`src/rtl/slow_clock_monitor.sv`:
```
// Slow-clock receiver: synchronises clk_in, emits edge ticks, measures period, flags range/timeout.
// Optional duty-cycle check is enabled with `define SLOW_CLOCK_MONITOR_DUTY_CHECK_EN.
module slow_clock_monitor #(
  parameter int CNT_W       = 28,
  parameter int EXP_PERIOD  = 100000000,
  parameter int TOL         = 1000,
  parameter int TIMEOUT_CYC = 150000000
) (
  input  logic             clk,
  input  logic             rst,
  input  logic             clk_in,
  input  logic             en,
  output logic             rise_tick,
  output logic             fall_tick,
  output logic [CNT_W-1:0] period,
  output logic             period_valid,
  output logic             in_range,
  output logic             timeout,
  output logic             duty_ok
);

  typedef enum logic [1:0] {IDLE = 2'd0, ARM = 2'd1, RUN = 2'd2} state_t;

  localparam logic [CNT_W-1:0] CNT_MAX   = '1;
  localparam logic [CNT_W-1:0] TIMEOUT_C = CNT_W'(TIMEOUT_CYC);
  localparam logic [CNT_W:0]   EXP_C     = (CNT_W+1)'(EXP_PERIOD);
  localparam logic [CNT_W:0]   TOL_C     = (CNT_W+1)'(TOL);

  state_t             state_q, state_d;
  logic               s1_q, s1_d, s2_q, s2_d, s3_q, s3_d;
  logic               rise_tick_q, rise_tick_d, fall_tick_q, fall_tick_d;
  logic [CNT_W-1:0]   cnt_q, cnt_d, cnt_inc;
  logic [CNT_W-1:0]   period_q, period_d;
  logic               pv_q, pv_d, in_range_q, in_range_d, timeout_q, timeout_d;
  logic [CNT_W:0]     cnt_ext, dev;
  logic               rise, fall, meas;

  assign rise = s2_q & ~s3_q;
  assign fall = ~s2_q & s3_q;
  assign meas = (state_q == RUN) && rise;

  always_comb begin
    s1_d        = clk_in;
    s2_d        = s1_q;
    s3_d        = s2_q;
    rise_tick_d = rise;
    fall_tick_d = fall;
    state_d     = state_q;
    cnt_d       = cnt_q;
    period_d    = period_q;
    pv_d        = 1'b0;
    in_range_d  = in_range_q;
    timeout_d   = timeout_q;
    cnt_ext     = {1'b0, cnt_q};
    dev         = (cnt_ext >= EXP_C) ? (cnt_ext - EXP_C) : (EXP_C - cnt_ext);
    cnt_inc     = (cnt_q == CNT_MAX) ? cnt_q : cnt_q + 1'b1;
    case (state_q)
      IDLE: begin
        cnt_d = '0;
        if (en) state_d = ARM;
      end
      ARM: begin
        cnt_d = '0;
        if (!en) state_d = IDLE;
        else if (rise) begin
          cnt_d   = CNT_W'(1);
          state_d = RUN;
        end
      end
      RUN: begin
        if (rise) begin
          // A rise completes the measurement even when en drops or the timeout hits this cycle
          period_d   = cnt_q;
          pv_d       = 1'b1;
          in_range_d = (dev <= TOL_C);
          timeout_d  = 1'b0;
          cnt_d      = CNT_W'(1);
          state_d    = en ? RUN : IDLE;
        end else if (!en) begin
          cnt_d   = '0;
          state_d = IDLE;
        end else if (cnt_q >= TIMEOUT_C) begin
          timeout_d = 1'b1;
          cnt_d     = '0;
          state_d   = ARM;
        end else begin
          cnt_d = cnt_inc;
        end
      end
      default: begin
        cnt_d   = '0;
        state_d = IDLE;
      end
    endcase
  end

  always_ff @(posedge clk or posedge rst) begin
    if (rst) begin
      state_q     <= IDLE;
      s1_q        <= 1'b0;
      s2_q        <= 1'b0;
      s3_q        <= 1'b0;
      rise_tick_q <= 1'b0;
      fall_tick_q <= 1'b0;
      cnt_q       <= '0;
      period_q    <= '0;
      pv_q        <= 1'b0;
      in_range_q  <= 1'b0;
      timeout_q   <= 1'b0;
    end else begin
      state_q     <= state_d;
      s1_q        <= s1_d;
      s2_q        <= s2_d;
      s3_q        <= s3_d;
      rise_tick_q <= rise_tick_d;
      fall_tick_q <= fall_tick_d;
      cnt_q       <= cnt_d;
      period_q    <= period_d;
      pv_q        <= pv_d;
      in_range_q  <= in_range_d;
      timeout_q   <= timeout_d;
    end
  end

  assign rise_tick    = rise_tick_q;
  assign fall_tick    = fall_tick_q;
  assign period       = period_q;
  assign period_valid = pv_q;
  assign in_range     = in_range_q;
  assign timeout      = timeout_q;

`ifdef SLOW_CLOCK_MONITOR_DUTY_CHECK_EN
  logic [CNT_W-1:0] high_cnt_q, high_cnt_d, high_time_q, high_time_d;
  logic             high_vld_q, high_vld_d, duty_ok_q, duty_ok_d;
  logic [CNT_W:0]   high2, ddev;

  always_comb begin
    high_cnt_d  = high_cnt_q;
    high_time_d = high_time_q;
    high_vld_d  = high_vld_q;
    duty_ok_d   = duty_ok_q;
    high2       = {high_time_q, 1'b0};
    ddev        = (high2 >= cnt_ext) ? (high2 - cnt_ext) : (cnt_ext - high2);
    // The rise cycle is itself a high cycle, so the count restarts at 1
    if (rise) high_cnt_d = CNT_W'(1);
    else if (s2_q && high_cnt_q != CNT_MAX) high_cnt_d = high_cnt_q + 1'b1;
    if (fall) begin
      high_time_d = high_cnt_q;
      high_vld_d  = 1'b1;
    end else if (rise) begin
      high_vld_d  = 1'b0;
    end
    if (meas) duty_ok_d = high_vld_q && (ddev <= {TOL_C[CNT_W-1:0], 1'b0});
  end

  always_ff @(posedge clk or posedge rst) begin
    if (rst) begin
      high_cnt_q  <= '0;
      high_time_q <= '0;
      high_vld_q  <= 1'b0;
      duty_ok_q   <= 1'b1;
    end else begin
      high_cnt_q  <= high_cnt_d;
      high_time_q <= high_time_d;
      high_vld_q  <= high_vld_d;
      duty_ok_q   <= duty_ok_d;
    end
  end

  assign duty_ok = duty_ok_q;
`else
  assign duty_ok = 1'b1;
`endif

endmodule

```
`config.mk`:
```
export PLATFORM = ihp-sg13g2
export DESIGN_NAME = slow_clock_monitor
export DESIGN_NICKNAME = d
export VERILOG_FILES = /design/src/rtl/slow_clock_monitor.sv
export SDC_FILE = /design/constraint.sdc
export NUM_CORES = 1
export LEC_CHECK = 0
export ABC_AREA = 1
export BUFFER_PORTS_ARGS = -buffer_cell sg13g2_buf_4
export CORE_ASPECT_RATIO = 1.25
export CORE_UTILIZATION = 45
export DETAILED_ROUTE_END_ITERATION = 16
export GPL_ROUTABILITY_DRIVEN = 1
export PLACE_DENSITY = 0.65
export SYNTH_ARGS = -nofsm -noshare
export SYNTH_HDL_FRONTEND = slang
export SYNTH_SLANG_ARGS = --single-unit
```
`constraint.sdc`:
```
create_clock -name clk -period 2.3 [get_ports clk]
set_input_delay 0.46 -clock clk [delete_from_list [all_inputs] [get_ports clk]]
set_output_delay 0.46 -clock clk [all_outputs]
set_load 0.01 [all_outputs]
```
Yosys cells after proc, flatten, opt, wreduce, memory -nomap -nowiden --
Cells that the tools add are included. W data, S select, Z words.
Cells by class: $add $sub $neg 3, $mul 0, div/mod/pow operators 0, order comparisons 3, eq/ne operators 7, shift operators 0, muxes and demuxes 21, bitwise logic cells 4, reduce and logical (&&, ||, !) cells 6
Operator list (count):
- $mux W28 | 4
- $pmux W28 S2 | 1
- $le A29 B10 Y1 const B | 1
- $mux W29 | 1
- $sub A27 B28 Y29 const A | 1
- $sub A28 B27 Y29 const B | 1
- $add A28 B1 Y28 const B | 1
- $eq A28 B28 Y1 const B | 1
- $ge A28 B27 Y1 const B | 1
- $ge A28 B28 Y1 const B | 1
- $mux W2 | 7
- $mux W1 | 7
- $pmux W2 S3 | 1
- $reduce_and A3 Y1 | 2
- $ne A5 B4 Y1 const B | 1
- $ne A4 B3 Y1 const B | 1
- $reduce_bool A2 Y1 | 2
- $ne A3 B3 Y1 const B | 1
- $and A1 B1 Y1 | 2
- $eq A2 B1 Y1 const B | 1
- $eq A2 B2 Y1 const B | 1
- $logic_not A2 Y1 | 1
- $ne A2 B2 Y1 const B | 1
- $not A1 Y1 | 2
- $reduce_and A2 Y1 | 1
Storage, ports and cells: register bits 66, bits in latches 0, memory bits (writable) 0, memory bits (read-only) 0, input bits 4, output and inout bits 34, logic and storage cells 55, memories kept 0

Depth between registers and ports, before layout --
Gate-level depths: netlist (run 1).
word-level depth 6, gate-level depth with buffers 18, mapped depth without buffers 18

Least setup slack after synthesis (run 1) --
OpenSTA, ideal clock, no wires.
kind reg2reg, from reg cnt_q[0], to reg cnt_q[22], library setup time 0.119 ns, arrival 1.452 ns, slack 0.730 ns, stages on the path, launching flop included 18, buffers on the path 0, clock period less this slack 1.570 ns, cell sequence dfrbpq_1 nand2_2 nor3_2 nand2_2 nor2_2 nand2_2 nor3_2 nand2_2 nor2_2 nand2_2 nor3_2 nand2_2 inv_4 nand2_2 nor2_2 nand2_2 nand2_1 nor2_1
On the way: longest elaborated chain between the ends 6, elaborated cells between the ends (all ways) 9, classes of those cells add/sub (1); order compare (1); eq/ne (2); mux (5)
Ends and longest elaborated chain:
- start: declaration | RTL line 32 | logic [CNT_W-1:0] cnt_q, cnt_d, cnt_inc;
- start signal: assignment | RTL line 117 | cnt_q <= cnt_d;
- $add A28 B1 Y28 | RTL line 56 | cnt_inc = (cnt_q == CNT_MAX) ? cnt_q : cnt_q + 1'b1;
- $mux W28 | RTL line 56
- $mux W28 * | RTL line 82 | end else if (cnt_q >= TIMEOUT_C) begin
- $mux W28 * | RTL line 79 | end else if (!en) begin
- $mux W28 * | RTL line 71 | if (rise) begin
- $pmux W28 S2 * | RTL line 57 | case (state_q)
- net cnt_d[22] | RTL line 32
Mark *: on every way through the listed nets, which the timed path passes. The rest lies on a longest branch. The select of a mux whose other input is x is not followed. A chain may end at the register's enable or synchronous reset.

Worst setup path after layout (run 1) --
from reg cnt_q[17], to reg in_range_q (netlist: in_range)
On the way: longest elaborated chain between the ends 3, elaborated cells between the ends (all ways) 5, classes of those cells add/sub (2); order compare (2); mux (1)
Ends and longest elaborated chain:
- $sub A27 B28 Y29 (tied with other cells) | RTL line 55 | dev = (cnt_ext >= EXP_C) ? (cnt_ext - EXP_C) : (EXP_C - cnt_ext);
- $mux W29 * | RTL line 55
- $le A29 B10 Y1 * | RTL line 75 | in_range_d = (dev <= TOL_C);
- end signal: assignment | RTL line 120 | in_range_q <= in_range_d;
- end: declaration | RTL line 34 | logic pv_q, pv_d, in_range_q, in_range_d, timeout_q, timeout_d;
Mark *: on every way between the ends. The rest lies on a longest branch, timed or not.

==> out/qor.yml, run 1 <==
clocking:
  post_cts_resized: 0
  cts.sinks: 66
  clockBufferDepth: 2
  cts_tree: "built"
  clk_pin_slew_worst_paths_ns: 0.03
  clock_latency_ns: 0.34
  hold_buffers: 0
  cts_buffers: 17
  cts_setup_buffers: 0
  cts-root-buf: "buf_4"
  h-tree-depth: 4
layout:
  final_cell_mix: "92 x nand2_1, 67 x nor2_1, 66 x dfrbpq_1"
  area_delta_synth_final_pct: 16.82
  fin_cells: 536
  insertedDiodeCount: 0
  nNetsFinal: 528
  layout_commonest_cell: "nand2_1"
  layout-drive-gt1-share_pct: 15.67
  postLayoutCoreUtil_pct: 54.99
power_and_ir_drop:
  p_per_area_mw_per_mm2: 353.2
  ir_worst_vdd_mv: 6.600
  static-leakage-power_nw: 417.2
detailed_routing:
  postRouteWirelength_microns: 12330
  first_pass_iters: 4
  drc: 0
  antenna_left: 0
  wl_per_cell_microns: 23.00
  dr.first_iter.drc_count: 154
  vias: 3245
  via_per_inst: 6.054
yosys:
  synth_seq_area_share_pct: 50.38
  synth_fp_nets: 459
  synth_cell_types: 26
  ys_seq_elements: 66
  yosysWarnings: 1
  synth_area_sq_mm: 0.006418
  synth_ff_type: "dfrbpq_1"
  synth.avg_cell_area_sq_um: 14.10
  synthCells: 455
flow_run:
  drv_cap: 0
sta:
  fmax_ghz: 0.4870
  drv_fanout: 1
  holdWs_ns: 0.1972
  skew_ns: 0.01252
  period_share_pct: 89.27
  rsz0062_at_grt: "false"
  hold_viol: 0
  worst_pin_slew_ns: 0.2734
  slew_headroom_pct: 89.10
  fin_tns_setup_ns: 0
  min_period_ns: 2.053
  maxSlewViolCount: 0
  setup_viol: 0
placed_design:
  gp_congestion: 0.4663
  place_inst: 505
  io_buffers: 36
  dpl.hpwl_microns: 9643
setup_path:
  worstSetupPathType: "register to register"
  arrival_ns: 2.27
  crit_path_top_delay_cell: "dfrbpq_1"
  required_ns: 2.52
  worst_path_most_repeated_cell: "nand2_1"
  worstSetupStartpointType: "register"
  crit_path_end_kind: "register"
  cp_max_fo: 8
  worstPathCellList: "inv_1 > nand2_1 > nor2_1 > nand3_1 > nand2_2 > nand2_2 > nand3_1 > nand3_1 > buf_1 > nand2_1 > nand2_1 > nand2_1 > nand2_1 > nor2_1 > nand2_1 > nor2_1 > nand2_1 > nand2_1"
  cp_slowest_stage_delay_ns: 0.23
floorplan:
  die_w_microns: 141.8
  ios: 38
  nWellTaps: 0
  initial_core_util_pct: 47.07
  core_area_sq_mm: 0.01363
  chipHeight_microns: 168.5
  rows: 34
  die_area_sq_mm: 0.02390
global_route:
  grt_pass1_wl_microns: 19820
  grt_max_degree: 17
  grt.overflow.total: 0
  grt_util_all_layers_pct: 7.291
  first_global_vias: 3179
  antenna_found_initial: 0
run_status:
  status: "finished, violations left"
  violations: "max-fanout violations"
hold_path:
  hold_class: "register to register"
[path summary, 6_finish.rpt]
| check | startpoint | slack [ns] | cells after the start | end |
|---|---|---|---|---|
| max in group asynchronous | rst | 1.27 | 5 | period[23]$_DFFE_PP0P_ |
| worst max-delay path | cnt_q[17]$_DFF_PP0_ | 0.25 | 18 | in_range$_DFFE_PP0P_ |
| worst min register to register | s1_q$_DFF_PP0_ | 0.20 | 0 | s2_q$_DFF_PP0_ |
| worst min-delay path | s1_q$_DFF_PP0_ | 0.20 | 0 | s2_q$_DFF_PP0_ |
| worst max register to register | cnt_q[17]$_DFF_PP0_ | 0.25 | 18 | in_range$_DFFE_PP0P_ |
| min in group asynchronous | rst | 0.54 | 3 | cnt_q[0]$_DFF_PP0_ |
[Yosys cell counts (3+ instances only)]
library cell  number  area (sq um)
nand2_1           92         667.7
nor2_1            67         486.3
dfrbpq_1          66          3233
inv_1             47         255.8
nor3_1            37         335.7
o21ai_1           35         317.5
a21oi_1           22         199.6
nand3_1           21         190.5
nand2_2           12         130.6
buf_1              9         65.32
nor2_2             8         87.09
nand4_1            7         76.20
nor2b_1            6         54.43
nand2b_1           4         36.29
nor3_2             4         65.32
nor4_1             4         43.55
inv_2              3         21.77
nand3b_1           3         38.10
[metal layers]
layer   vias to the layer above  global-route usage (%)  wire length, microns
Metal1                     1683                       -                     -
Metal2                     1469                   19.38                  6955
Metal3                       93                   10.60                  4871
Metal4                        0                 0.09511                   500
Metal5                        -                       0                     0
[power breakdown]
group | switching (mW) | internal [mW]
combinational | 0.0959 | 0.0523
clock | 0.345 | 0.542
sequential | 0.0147 | 1.60
total | 0.455 | 2.19
[through the flow]
step	total power [mW]	cell area (sq um)	setup WS, ns
after floorplan	1.721	6418	0.4778
after global placement	1.770	7029	0.3301
after detailed placement	1.776	7029	0.2619
after CTS	2.670	7497	0.2528
after global routing	2.736	7497	0.04786
final	2.648	7497	0.2468
[area by class of cell]
type                            count  area [sq um]
Clock inverter                     14         76.20
Timing Repair Buffer               60         700.4
Clock buffer                       17         391.9
Sequential cell                    66          3233
Multi-Input combinational cell    327          2800
Inverter                           51         288.5
Tie cell                            1         7.258
Fill cell                         788          6136
[critical path, delay by kind of cell, from the launching register on]
kind | cells | cell delay, ns
buf+inv | 2 | 0.35
simple gates | 16 | 1.37
flops | 1 | 0.23
[logic make-up after synthesis]
| group | share of synthesized area (%) |
|---|---|
| simple gates | 34.61 |
| flops | 50.38 |
| mux | 0.5937 |
| compound gates | 8.425 |
| buf+inv | 5.881 |
| other cells | 0.1131 |
Note: power is estimated with default switching activity, not from simulation.
==> inputs of run 2 (changes only) <==
--- a/config.mk
+++ b/config.mk
@@ -12,6 +12,7 @@
 export DETAILED_ROUTE_END_ITERATION = 16
 export GPL_ROUTABILITY_DRIVEN = 1
 export PLACE_DENSITY = 0.65
+export RECOVER_POWER = 100
 export SYNTH_ARGS = -nofsm -noshare
 export SYNTH_HDL_FRONTEND = slang
 export SYNTH_SLANG_ARGS = --single-unit
==> run 2 against run 1 <==
  * The run still ends with max-fanout violations unresolved
  * Utilization fell by 0.59 points
  * Register-to-register slack barely moved
  * Final cell count did not move
  * First-iteration DRC count fell by 6.5%
  * Fmax rose by 0.50%
  * Sequential cell count did not move
  * Critical endpoint is now cnt_q[22]$_DFF_PP0_
  * Sequential share of layout area rose by 0.46 points
==> out/qor.yml, run 2 (synthesis gave the netlist of run 1 again) <==
setup_path:
  timing.critical_path.to: "cnt_q[22]$_DFF_PP0_"
  crit_path_end_kind: "register"
  critPathLaunch: "cnt_q[0]$_DFF_PP0_"
  worstSetupPathType: "register to register"
  required_ns: 2.51
  rr_startpoint: "cnt_q[0]$_DFF_PP0_"
  r2r-end: "cnt_q[22]$_DFF_PP0_"
  arrival_ns: 2.25
  worstSetupStartpointType: "register"
  r2r_cells: 14
  cp_max_fo: 5
  rrSetupSlack_ns: 0.26
detailed_routing:
  metal2_length_microns: 6938
  postRouteWirelength_microns: 12340
  dr.first_iter.drc_count: 144
  dr_wl_metal3_microns: 4895
  wl_per_cell_microns: 23.02
  antenna_left: 0
  vias: 3252
  first_pass_iters: 4
  via_per_inst: 6.067
  metal4_length_microns: 503
  drc: 0
run_status:
  status: "finished, violations left"
  violations: "max-fanout violations"
floorplan:
  die_w_microns: 141.8
  nWellTaps: 0
  chipHeight_microns: 168.5
  initial_core_util_pct: 47.07
  rows: 34
  core_area_sq_mm: 0.01363
  die_area_sq_mm: 0.02390
  ios: 38
clocking:
  post_cts_resized: 0
  clockBufferDepth: 2
  clk_pin_slew_worst_paths_ns: 0.03
  clock_latency_ns: 0.33
  hold_buffers: 0
  h-tree-depth: 4
  cts-root-buf: "buf_4"
  cts.sinks: 66
  cts_setup_buffers: 0
  cts_tree: "built"
  cts_buffers: 17
layout:
  area_delta_synth_final_pct: 15.58
  fin_cells: 536
  multi_input_area_sq_mm: 0.002789
  layout_commonest_cell: "nand2_1"
  postLayoutCoreUtil_pct: 54.41
  fill_cells: 800
  regArea_sq_mm: 0.003233
  final_cell_mix: "93 x nand2_1, 67 x nor2_1, 66 x dfrbpq_1"
  insertedDiodeCount: 0
  nNetsFinal: 528
  layout-drive-gt1-share_pct: 8.396
sta:
  min_period_ns: 2.043
  skew_ns: 0.01282
  slew_headroom_pct: 89.14
  worst_pin_slew_ns: 0.2722
  fmax_ghz: 0.4895
  holdWs_ns: 0.1973
  period_share_pct: 88.82
  drv_fanout: 1
  maxSlewViolCount: 0
  fin_tns_setup_ns: 0
  hold_viol: 0
  setup_viol: 0
  rsz0062_at_grt: "false"
placed_design:
  gp_congestion: 0.4663
  place_inst: 505
  io_buffers: 36
  dpl.hpwl_microns: 9643
global_route:
  grt_pass1_wl_microns: 19820
  antenna_found_initial: 0
  first_global_vias: 3179
  grt_util_all_layers_pct: 7.291
  grt.overflow.total: 0
  grt_max_degree: 17
hold_path:
  hold_class: "register to register"
power_and_ir_drop:
  p_per_area_mw_per_mm2: 356.6
  ir_worst_vdd_mv: 6.820
  power_mw: 2.645
  static-leakage-power_nw: 413.8
flow_run:
  drv_cap: 0
==> run 2: changes by cell type in the layout (fill, tap and decap cells not counted), sizes merged <==
cell         previous run  this run
buf                    77        51
dlygate4sd2             0        26
==> run 2: worst min path at each step <==
| stage | endpoint | cells after the start | slack [ns] | start |
|---|---|---|---|---|
| after floorplan | s2_q$_DFF_PP0_ | 0 | 0.18 | s1_q$_DFF_PP0_ |
| after CTS | s1_q$_DFF_PP0_ | 1 | 0.20 | clk_in |
| after global routing | s2_q$_DFF_PP0_ | 0 | 0.21 | s1_q$_DFF_PP0_ |
| after global placement | s2_q$_DFF_PP0_ | 0 | 0.19 | s1_q$_DFF_PP0_ |
| final | s2_q$_DFF_PP0_ | 0 | 0.20 | s1_q$_DFF_PP0_ |
| after detailed placement | s2_q$_DFF_PP0_ | 0 | 0.19 | s1_q$_DFF_PP0_ |
==> run 2: final cells by class <==
class	count	area share (%)
clock inverters	14	1.027
clock buffers	17	5.284
inverters	51	3.889
repair buffers	60	8.513
multi-input cells	327	37.60
flip-flops and latches	66	43.59
tie cells	1	0.09785
==> run 2: critical path, stage by stage (launching register included) <==
cell	delay [ns]
dfrbpq_1	0.24
nand2_2	0.09
nor3_2	0.13
nand2_2	0.08
nor2_2	0.10
nand2_2	0.09
nor3_2	0.12
nand2_2	0.08
nor2_2	0.08
nand2_2	0.10
nor3_1	0.19
nand2_1	0.20
nor4_1	0.26
nor2_1	0.09
nor2_1	0.07
==> run 2: report_power, final <==
part | internal [mW] | switching [mW] | total (mW)
Clock | 0.542 | 0.346 | 0.888
Sequential | 1.60 | 0.0138 | 1.61
Combinational | 0.0490 | 0.0959 | 0.145
==> run 2: metal layers <==
metal	vias up	track usage, %	share of wire (%)
Metal1	1681	-	-
Metal2	1479	19.38	56
Metal3	92	10.60	40
Metal4	0	0.09511	4.1
Metal5	-	0	0
==> run 2: per-stage QoR <==
step / setup WS [ns] / cell area [sq um]
floorplan: 0.4778 / 6418
global placement: 0.3301 / 7029
detailed placement: 0.2619 / 7029
CTS: 0.2528 / 7497
global route: 0.04395 / 7417
finish: 0.2571 / 7417
==> inputs of run 3 (changes only) <==
--- a/config.mk
+++ b/config.mk
@@ -8,10 +8,10 @@
 export ABC_AREA = 1
 export BUFFER_PORTS_ARGS = -buffer_cell sg13g2_buf_4
 export CORE_ASPECT_RATIO = 1.25
-export CORE_UTILIZATION = 45
+export CORE_UTILIZATION = 50
 export DETAILED_ROUTE_END_ITERATION = 16
 export GPL_ROUTABILITY_DRIVEN = 1
-export PLACE_DENSITY = 0.65
+export PLACE_DENSITY = 0.71
 export RECOVER_POWER = 100
 export SYNTH_ARGS = -nofsm -noshare
 export SYNTH_HDL_FRONTEND = slang
==> run 3 against run 2 <==
  * The run still ends with max-fanout violations unresolved
  * Setup slack better by 0.045 ns
  * Routed wire length is 3.2% lower
  * Largest cell class unchanged
  * Critical path depth increased by 2
  * Critical endpoint is now in_range$_DFFE_PP0P_
  * First-iteration DRC count rose by 75%
  * Non-clock buffer count unchanged
  * Clock skew decreased by 0.0012 ns
  * Sequential power barely moved
  * Total power decreased by 0.43%
==> out/qor.yml, run 3 (synthesis gave the netlist of run 1 again) <==
clocking:
  clock_latency_ns: 0.33
  h-tree-depth: 4
  cts_tree: "built"
  cts_setup_buffers: 0
  cts_buffers: 17
  post_cts_resized: 0
  clockBufferDepth: 2
  clk_pin_slew_worst_paths_ns: 0.03
  hold_buffers: 0
  cts-root-buf: "buf_4"
  cts.sinks: 66
sta:
  worst_pin_slew_ns: 0.2632
  hold_viol: 0
  maxSlewViolCount: 0
  setup_viol: 0
  period_share_pct: 86.86
  fmax_ghz: 0.5005
  rsz0062_at_grt: "false"
  min_period_ns: 1.998
  slew_headroom_pct: 89.50
  fin_tns_setup_ns: 0
  skew_ns: 0.01165
  drv_fanout: 1
global_route:
  first_global_vias: 3227
  grt_pass1_wl_microns: 19700
  grt.overflow.total: 0
  antenna_found_initial: 0
  grt_util_all_layers_pct: 7.886
  grt_max_degree: 17
hold_path:
  hold_class: "register to register"
  holdPathStages: 0
layout:
  final_cell_mix: "95 x nand2_1, 67 x nor2_1, 66 x dfrbpq_1"
  regArea_sq_mm: 0.003233
  insertedDiodeCount: 0
  layout_commonest_cell: "nand2_1"
  nNetsFinal: 528
  multi_input_area_sq_mm: 0.002789
  fill_cells: 711
  postLayoutCoreUtil_pct: 59.28
  area_delta_synth_final_pct: 16.14
  layout-drive-gt1-share_pct: 8.209
floorplan:
  nWellTaps: 0
  die_area_sq_mm: 0.02204
  rows: 33
  initial_core_util_pct: 51.04
  ios: 38
  core_area_sq_mm: 0.01257
  chipHeight_microns: 161.7
  die_w_microns: 136.3
detailed_routing:
  first_pass_iters: 4
  vias: 3229
  dr_wl_metal3_microns: 4664
  dr.first_iter.drc_count: 252
  wl_per_cell_microns: 22.28
  top_layer: "Metal4"
  drc: 0
  postRouteWirelength_microns: 11940
  metal4_length_microns: 616
  via_per_inst: 6.024
  metal2_length_microns: 6662
  antenna_left: 0
setup_path:
  required_ns: 2.52
  worstSetupStartpointType: "register"
  crit_path_end_kind: "register"
  arrival_ns: 2.21
  cp_max_fo: 7
  worstSetupPathType: "register to register"
  r2r_cells: 16
flow_run:
  drv_cap: 0
run_status:
  status: "finished, violations left"
  violations: "max-fanout violations"
placed_design:
  io_buffers: 36
  gp_congestion: 0.4562
  dpl.hpwl_microns: 9321
power_and_ir_drop:
  power_mw: 2.633
  ir_worst_vdd_mv: 5.575
  p_per_area_mw_per_mm2: 353.3
  static-leakage-power_nw: 344.6
run 3: changes by cell type in the layout (fill, tap and decap cells not counted):
cell,before,now
buf_1,33,28
dlygate4sd2_1,26,31
nand2_1,93,95
nand2_2,11,9
nor3_1,38,37
nor3_2,3,4
run 3: metrics by stage:
step | area, sq um | hold slack (ns) | worst slack [ns] | std cells
2_1_floorplan | 6418 | 0.1836 | 0.4778 | 455
3_3_place_gp | 7036 | 0.1865 | 0.3832 | 505
3_5_place_dp | 7036 | 0.1877 | 0.3409 | 505
4_1_cts | 7504 | 0.1971 | 0.3264 | 536
5_1_grt | 7454 | 0.1974 | 0.04722 | 536
6_report | 7454 | 0.1952 | 0.3022 | 536
run 3: area by class of cell:
type / instances / area share, %
inverter: 51 / 3.870
multi-input combinational: 327 / 37.41
sequential: 66 / 43.38
clock inverter: 14 / 1.022
clock buffer: 17 / 5.258
timing repair buffer: 60 / 8.958
tie: 1 / 0.09737
run 3: critical path: stages (launching register included):
cell and delay, ns:
dfrbpq_1 0.23, inv_1 0.15, nand2_1 0.08, nor2_1 0.06, nand3_1 0.10, nand2_1 0.09
nand2_2 0.11, nand3_1 0.13, nand3_1 0.24, buf_1 0.20, nor3_1 0.11, nor2_1 0.07
nor2_1 0.06, nand3_1 0.08, nor2_1 0.09, nand2_1 0.07, nand2_1 0.03
run 3: path summary, 6_finish.rpt:
| path | slack (ns) | start | end |
|---|---|---|---|
| max in group asynchronous | 1.17 | rst | cnt_q[10]$_DFF_PP0_ |
| worst min register to register | 0.20 | s1_q$_DFF_PP0_ | s2_q$_DFF_PP0_ |
| min in group asynchronous | 0.57 | rst | cnt_q[22]$_DFF_PP0_ |
| worst max-delay path | 0.30 | cnt_q[17]$_DFF_PP0_ | in_range$_DFFE_PP0P_ |
| worst min-delay path | 0.20 | s1_q$_DFF_PP0_ | s2_q$_DFF_PP0_ |
| worst max register to register | 0.30 | cnt_q[17]$_DFF_PP0_ | in_range$_DFFE_PP0P_ |
run 3: power by group:
| part | total [mW] | internal, mW | switching [mW] |
|---|---|---|---|
| logic | 0.143 | 0.0493 | 0.0937 |
| registers | 1.61 | 1.60 | 0.0145 |
| clock network | 0.878 | 0.541 | 0.336 |
run 3: per-layer routing:
layer / vias up / track usage, %
Metal1: 1693 / -
Metal2: 1439 / 21.09
Metal3: 97 / 11.29
Metal4: 0 / 0.1444
Metal5: - / 0
